File: src/rtl/prm_scan_pkg.sv
`default_nettype none
// +----------------------------------------------------------------------+
// | prm_scan_pkg                                                         |
// | Shared types and helpers for the PRM obstacle-scan controller.       |
// | Rev 1.0 - initial release                                            |
// +----------------------------------------------------------------------+
package prm_scan_pkg;

    localparam int CELL_IDX_W = 4;
    localparam int CNT_W      = 5;

    typedef enum logic [2:0] {
        IDLE    = 3'd0,
        LOAD    = 3'd1,
        SETTLE  = 3'd2,
        CAPTURE = 3'd3,
        OUT     = 3'd4
    } state_t;

    function automatic logic idx_in_range(input logic [CELL_IDX_W-1:0] idx,
                                          input int                    num_cells);
        return int'(idx) < num_cells;
    endfunction

endpackage
`default_nettype wire

File: src/rtl/prm_popcount.sv
`default_nettype none
// +----------------------------------------------------------------------+
// | prm_popcount                                                         |
// | Combinational population count of a W-bit vector.                    |
// | Rev 1.0 - initial release                                            |
// +----------------------------------------------------------------------+
module prm_popcount #(
    parameter int W = 16
) (
    input  logic [W-1:0]             i_bits,
    output logic [$clog2(W+1)-1:0]   o_count
);

    localparam int OUT_W = $clog2(W + 1);

    always_comb begin
        o_count = '0;
        for (int i = 0; i < W; i++) begin
            o_count = o_count + OUT_W'(i_bits[i]);
        end
    end

endmodule
`default_nettype wire

File: src/rtl/prm_obs_scan_ctrl.sv
`default_nettype none
// +----------------------------------------------------------------------+
// | prm_obs_scan_ctrl                                                    |
// | Builds the obstacle vector for the edge-checker bank from a stream   |
// | of cell indices, lets it settle, then returns the blocked-edge mask. |
// | Optional: PRM_SCAN_DELTA_EN adds res_delta (change vs. last result). |
// | Rev 1.0 - initial release                                            |
// +----------------------------------------------------------------------+
module prm_obs_scan_ctrl
    import prm_scan_pkg::*;
#(
    parameter int NUM_CELLS  = 15,
    parameter int NUM_EDGES  = 16,
    parameter int SETTLE_CYC = 2
) (
    input  logic                  CLK,
    input  logic                  RST,
    input  logic                  cell_valid,
    output logic                  cell_ready,
    input  logic [CELL_IDX_W-1:0] cell_idx,
    input  logic                  cell_last,
    output logic [NUM_CELLS-1:0]  obs_vec,
    input  logic [NUM_EDGES-1:0]  edge_mask_in,
    output logic                  res_valid,
    input  logic                  res_ready,
    output logic [NUM_EDGES-1:0]  res_mask,
    output logic [CNT_W-1:0]      res_count,
    output logic                  busy,
`ifdef PRM_SCAN_DELTA_EN
    output logic [NUM_EDGES-1:0]  res_delta,
`endif
    output logic                  err_idx
);

    localparam int C_POP_W = $clog2(NUM_EDGES + 1);

    state_t                 r_state;
    logic [CNT_W-1:0]       r_settle_cnt;
    logic [NUM_CELLS-1:0]   r_obs_vec;
    logic [NUM_EDGES-1:0]   r_res_mask;
    logic [CNT_W-1:0]       r_res_count;
    logic                   r_res_valid;
    logic                   r_cell_ready;
    logic                   r_busy;
    logic                   r_err_idx;

    logic                   w_accept;
    logic                   w_idx_ok;
    logic [NUM_CELLS-1:0]   w_cell_bit;
    logic [C_POP_W-1:0]     w_pop;

    prm_popcount #(
        .W (NUM_EDGES)
    ) u_popcount (
        .i_bits  (edge_mask_in),
        .o_count (w_pop)
    );

    assign w_accept   = cell_valid && r_cell_ready &&
                        ((r_state == IDLE) || (r_state == LOAD));
    assign w_idx_ok   = idx_in_range(cell_idx, NUM_CELLS);
    // Out-of-range beats still flow through the handshake but add no bit.
    assign w_cell_bit = w_idx_ok ? (NUM_CELLS'(1) << cell_idx) : '0;

    always_ff @(posedge CLK or posedge RST) begin
        if (RST) begin
            r_state      <= IDLE;
            r_settle_cnt <= '0;
            r_obs_vec    <= '0;
            r_res_mask   <= '0;
            r_res_count  <= '0;
            r_res_valid  <= 1'b0;
            r_cell_ready <= 1'b0;
            r_busy       <= 1'b0;
            r_err_idx    <= 1'b0;
        end else begin
            if (w_accept && !w_idx_ok) begin
                r_err_idx <= 1'b1;
            end

            case (r_state)
                IDLE: begin
                    r_cell_ready <= 1'b1;
                    if (w_accept) begin
                        r_obs_vec <= w_cell_bit;
                        r_busy    <= 1'b1;
                        if (cell_last) begin
                            r_state      <= SETTLE;
                            r_settle_cnt <= CNT_W'(SETTLE_CYC - 1);
                            r_cell_ready <= 1'b0;
                        end else begin
                            r_state <= LOAD;
                        end
                    end
                end

                LOAD: begin
                    if (w_accept) begin
                        r_obs_vec <= r_obs_vec | w_cell_bit;
                        if (cell_last) begin
                            r_state      <= SETTLE;
                            r_settle_cnt <= CNT_W'(SETTLE_CYC - 1);
                            r_cell_ready <= 1'b0;
                        end
                    end
                end

                SETTLE: begin
                    if (r_settle_cnt == '0) begin
                        r_state <= CAPTURE;
                    end else begin
                        r_settle_cnt <= r_settle_cnt - CNT_W'(1);
                    end
                end

                CAPTURE: begin
                    r_res_mask  <= edge_mask_in;
                    r_res_count <= CNT_W'(w_pop);
                    r_res_valid <= 1'b1;
                    r_state     <= OUT;
                end

                OUT: begin
                    if (res_ready) begin
                        r_res_valid  <= 1'b0;
                        r_busy       <= 1'b0;
                        r_cell_ready <= 1'b1;
                        r_state      <= IDLE;
                    end
                end

                default: begin
                    r_state      <= IDLE;
                    r_res_valid  <= 1'b0;
                    r_busy       <= 1'b0;
                    r_cell_ready <= 1'b0;
                end
            endcase
        end
    end

`ifdef PRM_SCAN_DELTA_EN
    logic [NUM_EDGES-1:0] r_prev_mask;

    always_ff @(posedge CLK or posedge RST) begin
        if (RST) begin
            r_prev_mask <= '0;
        end else if (r_res_valid && res_ready) begin
            r_prev_mask <= r_res_mask;
        end
    end

    assign res_delta = r_res_mask ^ r_prev_mask;
`endif

    assign cell_ready = r_cell_ready;
    assign obs_vec    = r_obs_vec;
    assign res_valid  = r_res_valid;
    assign res_mask   = r_res_mask;
    assign res_count  = r_res_count;
    assign busy       = r_busy;
    assign err_idx    = r_err_idx;

endmodule
`default_nettype wire

File: config.mk
export PLATFORM = ihp-sg13g2
export DESIGN_NAME = prm_obs_scan_ctrl
export DESIGN_NICKNAME = d
export VERILOG_FILES = /design/src/rtl/prm_scan_pkg.sv /design/src/rtl/prm_popcount.sv /design/src/rtl/prm_obs_scan_ctrl.sv
export SDC_FILE = /design/constraint.sdc
export NUM_CORES = 1
export LEC_CHECK = 0
export ABC_CLOCK_PERIOD_IN_PS = 1800
export BUFFER_PORTS_ARGS = -buffer_cell sg13g2_buf_4
export CORE_MARGIN = 20
export CORE_UTILIZATION = 40
export CTS_CLUSTER_DIAMETER = 50
export DETAILED_ROUTE_END_ITERATION = 6
export GPL_ROUTABILITY_DRIVEN = 0
export SETUP_SLACK_MARGIN = 0.02
export SYNTH_ARGS = -nofsm -noshare
export SYNTH_HDL_FRONTEND = slang
export SYNTH_HIERARCHICAL = 1
export SYNTH_SLANG_ARGS = --single-unit
File: constraint.sdc
create_clock -name CLK -period 1.8 [get_ports CLK]
set_clock_uncertainty 0.1 [all_clocks]
set_input_delay 0 -clock CLK [delete_from_list [all_inputs] [get_ports CLK]]
set_output_delay 0 -clock CLK [all_outputs]
set_load 0.01 [all_outputs]
# == Word level (Yosys, flattened, before mapping) ==
# Index checks and enable logic that the tools add are counted.
# word_totals
ff_bits,48
in_bits,25
out_inout_bits,40
elab_cells,87
# classes
addsub,16
magnitude_cmp,1
n_eq_ne,12
shift,1
n_mux,25
bitwise,4
n_reduce_logical,19
# ops
op,n
5-bit by 1-bit adder with 5-bit output,14
15-bit 2-to-1 mux,3
15-bit case mux with 2 select lines,1
3-bit 2-to-1 mux,5
5-bit 2-to-1 mux,3
15-bit OR,1
3-bit case mux with 5 select lines,1
1-bit by 4-bit left shift with 15-bit output (first input constant),1
2-bit != test (second input constant),6
5-bit case mux with 2 select lines,1
4-bit AND reduction,2
1-bit 2-to-1 mux,7
3-bit by 2-bit == test with 1-bit output (second input constant),2
1-bit case mux with 3 select lines,2
3-bit AND reduction,2
3-bit OR reduction,2
5-bit zero test,1
5-bit AND reduction,1
5-bit by 1-bit subtractor with 5-bit output (second input constant),1
4-bit < comparator (second input constant),1
2-bit by 1-bit != test with 1-bit output (second input constant),2
1-bit case mux with 4 select lines,1
2-bit nonzero test,2
2-bit OR reduction,2
other kinds (10),14

# == Depth between registers and ports, before layout ==
# Gate-level depths: netlist of the first run.
# logic_depth
word_depth,15
mapped_depth,10
mapped_depth_nobuf,10

# == By module ==
# Netlist of the first run, hierarchy kept.
# by_module_without_submodules
module,n_inst,cells_per_inst,area_per_inst_um2,seq_area_each_um2
prm_obs_scan_ctrl,1,178,3793.6,2351.5
prm_popcount,1,114,1168.4,0.0

# == Least setup slack after synthesis of the first run ==
# OpenSTA, ideal clock, no wires.
# synth_path
path_type,input port to flip-flop
from,input edge_mask_in[7]
to,"register r_res_count[3], in the netlist res_count[3]"
setup_ns,0.122
arrival_ns,1.424
path_slack_ns,0.155
path_stages,10
n_path_buf,0
path_cell_list,xnor2_1 xnor2_1 xnor2_1 xnor2_1 a21o_2 and3_1 o21ai_1 a221oi_1 mux2_1 mux2_1
# synth_via
elab_chain_cells,9
# synth_rtl
item,line_no,text
from (decl),prm_obs_scan_ctrl.sv:23,"input logic [NUM_EDGES-1:0] edge_mask_in,"
5-bit by 1-bit adder with 5-bit output (9 in a row),prm_popcount.sv:19,o_count = o_count + OUT_W'(i_bits[i]);
via w_pop[3],prm_obs_scan_ctrl.sv:50,logic [C_POP_W-1:0] w_pop;
to (signal assigned),prm_obs_scan_ctrl.sv:118,r_res_count <= CNT_W'(w_pop);
to (decl),prm_obs_scan_ctrl.sv:41,logic [CNT_W-1:0] r_res_count;
# The timed path passes the listed nets, and every way through them passes these cells.
# A chain may end at the register's enable or synchronous reset.

# == Worst setup path after layout of the first run ==
# Ends and elaborated chain as after synthesis.

==> results.cfg, run 1 <==
[worst_setup_path]
path_cells = buf_4 -> xnor2_1 -> xnor2_1 -> xnor2_1 -> xnor2_1 -> a21o_2 -> and3_1 -> o21ai_1 -> a221oi_1 -> mux2_1 -> mux2_1
cp_num_buf_inv = 1
startpoint = edge_mask_in[7]
rr_startpoint = r_state[1]
worst_r2r_path_depth = 5
worstSetupEndpointType = register
cp.arrival_ns = 1.67
path_class = input port to register
r2r_setup_slack_ns = 0.33
r2r-end = obs_vec[10]
cp_max_fo = 4
critPathLaunchType = input port
required_ns = 1.81
critical-path-max-stage-delay_ns = 0.31
crit_top_cell = xnor2_1
crit_family = XOR/XNOR gates
cpMaxStageDelayCell = a221oi_1

[floorplan]
die_h_um = 151
core_area_mm2 = 0.0117
pin_count = 65
dieArea_mm2 = 0.0229
num_rows = 28
die_w_um = 151
tap_cells = 0
start_util_pct = 42.3

[cells_and_area]
final_cell_area_mm2 = 0.00653
area_growth_pct = 31.6
nets = 440
drive_above_1_share_pct = 19.1
finalNonFillerCells = 413
antenna_cells = 0

[grt]
grt-ovfl-total = 0
grt_first_pass_wirelength_um = 16000
antenna_found_initial = 0
track_usage_pct = 6.00
grt_max_degree = 9
grt_pass1_vias = 2595

[cts]
root_buffer = buf_4
cts.clk_slew.worst_paths_ns = 0.04
cts_tree = done
clk_path_buf_depth = 2
cts_buffers = 9
htreeDepth = 3
clock_latency_ns = 0.23
cts_num_sinks = 48

[worst_hold_path]
hold_start = edge_mask_in[3]
hold_depth = 3
min_to = res_mask[3]
worstHoldPathType = input port to register

[timing]
drv_slew = 0
final_hold_viol_count = 0
worst_pin_slew_ns = 0.336
drv_fanout = 0
layout_min_cycle_time_ns = 1.66
relSlewSlack_pct = 86.6
grt_setup_unrepaired = false
finalCritPeriodShare_pct = 92.1
timing.fmax_mhz = 603
finalSetupViolCount = 0

[pwr]
p_per_area_mw_per_mm2 = 604
leakagePower_nw = 374
vdd_drop_max_v = 0.00904

[routing]
drt_iter0_drc = 146
wl_per_cell_um = 23.8
wirelength_um = 9830
viasPerCell = 6.01
detail-route-antenna-nets = 0
drc = 0
dr.pass1.iters = 6
num_vias = 2484

[yosys]
synth.distinct_cells = 32
synth_flop_cell = dfrbpq_1
ys_seq_elements = 48
syn-num-nets = 317
synthCells = 292
syn_avg_cell_area_um2 = 17.0
ys_warn_count = 4
yosysSeqAreaShare_pct = 47.4
syn_area_mm2 = 0.00496

[flow_run]
maxCapViolCount = 0

[place]
place_inst = 379
hpwl_um = 7710
dpl_cell_area_mm2 = 0.00597
numPortBuffers = 64

[run_status]
status = complete, no violations
-- cells by family (layout without fill, tap and decap cells) --
logic type | Yosys count | after routing | synth area share (%)
AOI/OAI and AO/OA | 68 | 68 | 13.8
xor gates and xnor gates | 18 | 18 | 5.27
buffers and inverters | 21 | 142 | 4.39
DFF | 48 | 48 | 47.4
muxes | 23 | 23 | 8.41
and+or+nand+nor | 114 | 114 | 20.8
-- power by group --
part / switching, mW / internal [mW]
Combinational: 0.585 / 0.796
Sequential: 0.170 / 1.98
Clock: 0.224 / 0.184
-- metrics by stage --
step / power, mW / hold WS [ns] / worst slack, ns / setup TNS [ns] / util, %
after global routing: 4.17 / 0.00725 / 0.0339 / 0 / 55.6
after detailed placement: 3.54 / 0.109 / -0.0923 / -0.161 / 50.9
final: 3.94 / 0.00965 / 0.142 / 0 / 55.6
after floorplan: 2.93 / 0.0192 / 0.155 / 0 / -
after CTS: 3.99 / 0.00142 / 0.142 / 0 / 55.5
after global placement: 3.52 / 0.109 / -0.0663 / -0.0691 / 50.9
-- per-layer routing --
layer	global-route usage (%)	wire, um	vias to the layer above	share of wire, %
Metal4	0	203	0	2.1
Metal5	0	0	-	0
Metal2	14.9	5110	1123	52
Metal1	-	-	1313	-
Metal3	9.70	4510	48	46
-- synthesized netlist by cell type, types with 3 or more instances --
cell type	n	share of area [%]
or3_1	6	1.5
a21oi_1	19	3.5
and3_1	4	1.0
or2_1	5	0.91
nand2b_1	5	0.91
nor2_1	19	2.8
a22oi_1	9	2.0
buf_2	3	0.55
a21o_1	8	2.0
o21ai_1	28	5.1
mux2_1	23	8.4
dfrbpq_1	48	47
and2_1	6	1.1
nor3_1	8	1.5
nor2b_1	8	1.5
nand2_1	30	4.4
inv_1	13	1.4
a221oi_1	3	0.88
nand3_1	7	1.3
nor4_1	5	1.1
xnor2_1	16	4.7
-- area by class of cell --
class | instances | area [um2]
timing repair buffer | 120 | 1560
inverter | 13 | 70.8
multi-input combinational | 223 | 2410
fill | 630 | 5210
clock buffer | 9 | 131
sequential | 48 | 2350
-- flip-flops by register name, indices dropped and copies added (netlist names) --
signal and cells:
busy 1, cell_ready 1, err_idx 1, obs_vec 15, r_settle_cnt 5, r_state 3, res_count 5, res_mask 16
res_valid 1
-- cell usage in the layout (no fill, tap or decap), types with 3 or more instances in the layout --
cell,netlist,layout
nor3_1,8,8
buf_4,1,73
nor2b_1,8,8
and3_1,4,4
or3_1,6,6
dfrbpq_1,48,48
a21o_1,8,8
nand2_1,30,30
xnor2_1,16,16
dlygate4sd3_1,0,25
or2_1,5,5
nor4_1,5,3
o21ai_1,28,28
a21oi_1,19,19
nor2_1,19,19
nand2b_1,5,5
buf_1,2,31
mux2_1,23,23
inv_1,13,13
a221oi_1,3,3
nand3_1,7,7
and2_1,6,6
a22oi_1,9,9
-- worst reg2reg max path, stage delays in order, from the launching register on --
cell and delay (ns):
dfrbpq_1 0.21, buf_1 0.15, nor2_2 0.12, nand4_1 0.26, o21ai_1 0.13, dlygate4sd3_1 0.38
-- worst max-delay path by stage --
stage,end,slack [ns],cells after the start
2_1_floorplan,res_count[3],0.15,10
3_3_place_gp,res_count[4],-0.07,12
3_5_place_dp,res_count[4],-0.09,12
4_1_cts,res_count[4],0.14,12
5_1_grt,res_count[3],0.03,11
6_report,res_count[3],0.14,11
-- timing repair --
action | in CTS | in global routing
setup endpoints to repair | 0 | 1
gates resized for setup | 0 | 2
setup buffers | 0 | 0
hold endpoints to repair | 37 | 0
hold buffers | 25 | 0
Note: power is estimated with default switching activity, not from simulation.
==> inputs of run 2 (changes only) <==
- ABC_CLOCK_PERIOD_IN_PS: 1800 -> 2100
- clock period: 1.8 -> 2.1 ns (I/O delays scaled with it)
==> run 2 against run 1 <==
Global-route usage about the same. Via count fell by 1.8%. Register-to-register slack better by 0.21 ns. Count of clock-buffer cells in the layout unchanged. Combinational power shrank 13%. Flip-flop and latch count unchanged. Highest routed layer unchanged.
==> results.cfg, run 2 (synthesis results as in run 1) <==
[grt]
grt-ovfl-total = 0
grt_max_degree = 9
grt_pass1_vias = 2507
grt_first_pass_wirelength_um = 16000
antenna_found_initial = 0
track_usage_pct = 6.04

[pwr]
power_frac_clock_pct = 10.4
internal-power_mw = 2.54
leakagePower_nw = 368
power.switching_fraction_pct = 25.1
vdd_drop_max_v = 0.00737
p_seq_share_pct = 54.3
combPwrFrac_pct = 35.3
power_mw = 3.39
p_per_area_mw_per_mm2 = 520
p_sw_uw = 850

[routing]
drt_iter0_drc = 172
detail-route-antenna-nets = 0
wirelength_um = 10000
wl_metal4_um = 173
num_vias = 2440
dr.pass1.iters = 4
metal2Wirelength_um = 5290
viasPerCell = 5.95
wl_metal3_um = 4580
wl_per_cell_um = 24.5
drc = 0

[timing]
worst_pin_slew_ns = 0.327
drv_slew = 0
timing.fmax_mhz = 506
grt_setup_unrepaired = false
finalCritPeriodShare_pct = 94.2
setup_tns_ns = 0
final_hold_viol_count = 0
relSlewSlack_pct = 86.9
setup_ws_ns = 0.122
layout_min_cycle_time_ns = 1.98
drv_fanout = 0
finalSetupViolCount = 0

[cells_and_area]
area_growth_pct = 31.5
utilization_pct = 55.6
final_cell_mix = buf_4 (71), dfrbpq_1 (48), nand2_1 (30), o21ai_1 (28), buf_1 (26)
largest_reg_flops = 16
mostFrequentLayoutCell = buf_4
nets = 437
drive_above_1_share_pct = 20.5
antenna_cells = 0

[worst_setup_path]
critical-path-max-stage-delay_ns = 0.36
rr_startpoint = r_state[1]
path_cells = dlygate4sd3_1 -> buf_4 -> xnor2_1 -> xnor2_1 -> xnor2_1 -> buf_2 -> or2_1 -> a21o_2 -> and3_1 -> o21ai_1 -> a221oi_1 -> mux2_1 -> mux2_1
path_class = input port to register
cp-endpoint = res_count[3]
worstSetupEndpointType = register
crit_family = buffers and inverters
cp.depth = 13
cp_max_fo = 7
cp_num_buf_inv = 3
crit_top_cell = xnor2_1
r2r-end = obs_vec[12]
required_ns = 2.12
cp.arrival_ns = 2.00
startpoint = edge_mask_in[13]
cpMaxStageDelayCell = dlygate4sd3_1
r2r_setup_slack_ns = 0.54
critPathLaunchType = input port
worst_r2r_path_depth = 6

[floorplan]
die_h_um = 151
start_util_pct = 42.3
num_rows = 28
die_w_um = 151
dieArea_mm2 = 0.0229
tap_cells = 0
core_area_mm2 = 0.0117
pin_count = 65

[cts]
cts_tree = done
root_buffer = buf_4
cts_buffers = 9
cts.clk_slew.worst_paths_ns = 0.05
htreeDepth = 3
cts_num_sinks = 48
clock_latency_ns = 0.23
clk_path_buf_depth = 2

[place]
numPortBuffers = 64
place_ws_ns = 0.134
hpwl_um = 7540

[worst_hold_path]
worstHoldPathType = input port to asynchronous set/reset pin

[flow_run]
maxCapViolCount = 0

[run_status]
status = complete, no violations
==> run 2: final cells by class <==
cell class | count | area (um2)
fill | 666 | 5210
multi-input combinational | 223 | 2410
sequential | 48 | 2350
clock buffer | 9 | 131
timing repair buffer | 117 | 1560
inverter | 13 | 70.8
==> run 2: power by group through the flow <==
stage	Sequential [mW]	Combinational [mW]	Clock, mW
after floorplan	1.89	0.622	0
after global placement	1.86	1.14	0
after detailed placement	1.86	1.15	0
after CTS	1.85	1.19	0.366
after global routing	1.88	1.31	0.394
final	1.84	1.20	0.353
==> run 2: layer usage <==
layer	global-route usage (%)	vias to the layer above	share of wire, %
Metal1	-	1302	-
Metal3	9.82	47	46
Metal2	14.9	1091	53
Metal5	0	-	0
Metal4	0	0	1.7
==> run 2: worst register-to-register path, delay by kind of cell (launching register included) <==
| family | cells | stage delay (ns) |
|---|---|---|
| buffers and inverters | 2 | 0.55 |
| flip-flops | 1 | 0.21 |
| AO/OA/AOI/OAI | 1 | 0.07 |
| AND/OR/NAND/NOR | 3 | 0.53 |
==> run 2: through the flow <==
step / std cells / hold slack [ns] / area, um2
final: 410 / 0.00750 / 6530
after global routing: 410 / 0.00750 / 6530
after CTS: 400 / 0.00557 / 6420
after detailed placement: 366 / 0.108 / 5880
after global placement: 366 / 0.114 / 5880
after floorplan: 292 / 0.0192 / 4960
==> run 2: how the worst min path moves through the flow <==
stage,from,end,cells after the start,slack [ns]
3_5_place_dp,edge_mask_in[9],res_mask[9],2,0.11
6_report,RST,res_mask[8],2,0.008
4_1_cts,RST,res_mask[8],2,0.006
5_1_grt,RST,res_count[4],2,0.008
2_1_floorplan,cell_idx[1],obs_vec[10],2,0.02
3_3_place_gp,edge_mask_in[5],res_mask[5],2,0.11
==> run 2: repair_timing <==
| item | in CTS | in global routing |
|---|---|---|
| endpoints found under the setup margin | 0 | 3 |
| gates resized for setup | 0 | 9 |
| hold buffers | 25 | 0 |
| endpoints found under the hold margin | 36 | 0 |
| setup buffers | 0 | 10 |
==> inputs of run 3 (changes only) <==
- BUFFER_PORTS_ARGS: -buffer_cell sg13g2_buf_4 -> -buffer_cell sg13g2_buf_2
- CORE_UTILIZATION: 40 -> 59
- PLACE_DENSITY: unset -> 0.87
==> run 3 against run 2 <==
Cell count fell by 2.0%. Critical endpoint unchanged. Flip-flop and latch count unchanged. Register-to-register slack about the same. Count of clock-buffer cells in the layout unchanged. Setup slack got worse by 0.014 ns. Via count decreased by 0.82%. Fmax shrank 0.73%. Critical path depth decreased by 1. Largest power group unchanged. Utilization is 21 points higher. Worst hold slack better by 0.0012 ns. Global-route usage is 1.5 points higher. Critical path type unchanged. Clock power decreased by 3%.
==> results.cfg, run 3 (synthesis results as in run 1) <==
[worst_setup_path]
r2r_setup_slack_ns = 0.54
cp.arrival_ns = 2.00
critPathLaunchType = input port
startpoint = edge_mask_in[1]
path_class = input port to register
worstSetupEndpointType = register
required_ns = 2.11
rr_startpoint = r_state[1]
cp_max_fo = 7
worst_r2r_path_depth = 6
r2r-end = obs_vec[12]

[grt]
grt_pass1_vias = 2437
grt_first_pass_wirelength_um = 15000
grt-ovfl-total = 0
track_usage_pct = 7.52
grt_max_degree = 9
antenna_found_initial = 0

[cells_and_area]
nets = 429
drive_above_1_share_pct = 19.9
fillCellCount = 336
mostFrequentLayoutCell = buf_2
area_growth_pct = 22.7
largest_reg_flops = 16
antenna_cells = 0
finalNonFillerCells = 402
final_cell_mix = buf_2 (62), dfrbpq_1 (48), nand2_1 (30), o21ai_1 (28)

[cts]
cts.clk_slew.worst_paths_ns = 0.05
cts_num_sinks = 48
clk_path_buf_depth = 2
root_buffer = buf_4
htreeDepth = 3
clock_latency_ns = 0.23
cts_tree = done
cts_buffers = 9

[floorplan]
num_rows = 23
tap_cells = 0
die_h_um = 132
dieArea_mm2 = 0.0173
die_w_um = 132
start_util_pct = 62.6
pin_count = 65
core_area_mm2 = 0.00793

[timing]
worst_pin_slew_ns = 0.305
hold_slack_ns = 0.00873
timing.fmax_mhz = 502
relSlewSlack_pct = 87.8
setup_tns_ns = 0
finalSetupViolCount = 0
layout_min_cycle_time_ns = 1.99
drv_fanout = 0
setup_ws_ns = 0.107
final_hold_viol_count = 0
finalCritPeriodShare_pct = 94.9
drv_slew = 0
grt_setup_unrepaired = true

[routing]
wl_per_cell_um = 23.9
drt_iter0_drc = 129
drc = 0
wirelength_um = 9590
detail-route-antenna-nets = 0
num_vias = 2420
viasPerCell = 6.02
dr.pass1.iters = 4

[pwr]
combPwrFrac_pct = 32.4
vdd_drop_max_v = 0.00416
internal-power_mw = 2.39
power.switching_fraction_pct = 25.8
leakagePower_nw = 158
p_seq_share_pct = 57.0
p_sw_uw = 831
power_frac_clock_pct = 10.6
p_per_area_mw_per_mm2 = 529

[place]
place_inst = 364
numPortBuffers = 64
hpwl_um = 7370
place_ws_ns = 0.158

[run_status]
status = complete, no violations

[worst_hold_path]
hold_start = cell_last
min_to = r_settle_cnt[0]
worstHoldPathType = input port to register
hold_depth = 4

[flow_run]
maxCapViolCount = 0
==> run 3: worst max-delay path, stage by stage <==
cell and delay (ns):
dlygate4sd3_1 0.36, buf_4 0.11, xnor2_1 0.10, xnor2_1 0.16, xnor2_1 0.14, xnor2_1 0.17
a21o_2 0.17, and3_1 0.14, o21ai_1 0.07, a221oi_1 0.25, mux2_1 0.22, mux2_1 0.11
==> run 3: layout make-up <==
cell class              instances  area, um2  share of cell area [%]
clock buffers                   9        131                    2.14
inverters                      13       70.8                    1.16
multi-input cells             223       2400                    39.5
flip-flops and latches         48       2350                    38.6
repair buffers                109       1130                    18.6
==> run 3: worst max path at each step <==
| stage | endpoint | slack (ns) | depth (start not counted) |
|---|---|---|---|
| detailed placement | res_count[3] | 0.16 | 11 |
| global placement | res_count[3] | 0.24 | 11 |
| CTS | res_count[3] | 0.03 | 12 |
| global route | res_count[3] | -0.03 | 12 |
| floorplan | res_count[3] | 0.45 | 10 |
| finish | res_count[3] | 0.11 | 12 |
==> run 3: routing by layer <==
layer / vias up / wire length, um / global-route usage (%)
Metal3: 48 / 4290 / 12.2
Metal2: 1083 / 5130 / 18.7
Metal4: 5 / 159 / 0
Metal1: 1284 / - / -
Metal5: - / 13 / 0
==> run 3: power groups by stage <==
stage	Combinational [mW]	Clock, mW	Sequential (mW)
after floorplan	0.622	0	1.89
after CTS	1.03	0.347	1.84
final	1.04	0.343	1.84
after detailed placement	1.01	0	1.85
after global placement	0.973	0	1.84
after global routing	1.15	0.379	1.87
==> run 3: repair_timing <==
item,in CTS,in global routing
setup endpoints to repair,0,3
setup buffers,0,5
hold buffers,24,0
hold endpoints to repair,36,0
gates resized for setup,0,6
==> run 3: metrics by stage <==
| step | cell area (um2) | power [mW] | utilization, % |
|---|---|---|---|
| after floorplan | 4960 | 2.51 | - |
| after global placement | 5510 | 2.82 | 69.5 |
| after detailed placement | 5510 | 2.86 | 69.5 |
| after CTS | 6030 | 3.22 | 76.1 |
| after global routing | 6090 | 3.39 | 76.8 |
| final | 6090 | 3.22 | 76.8 |
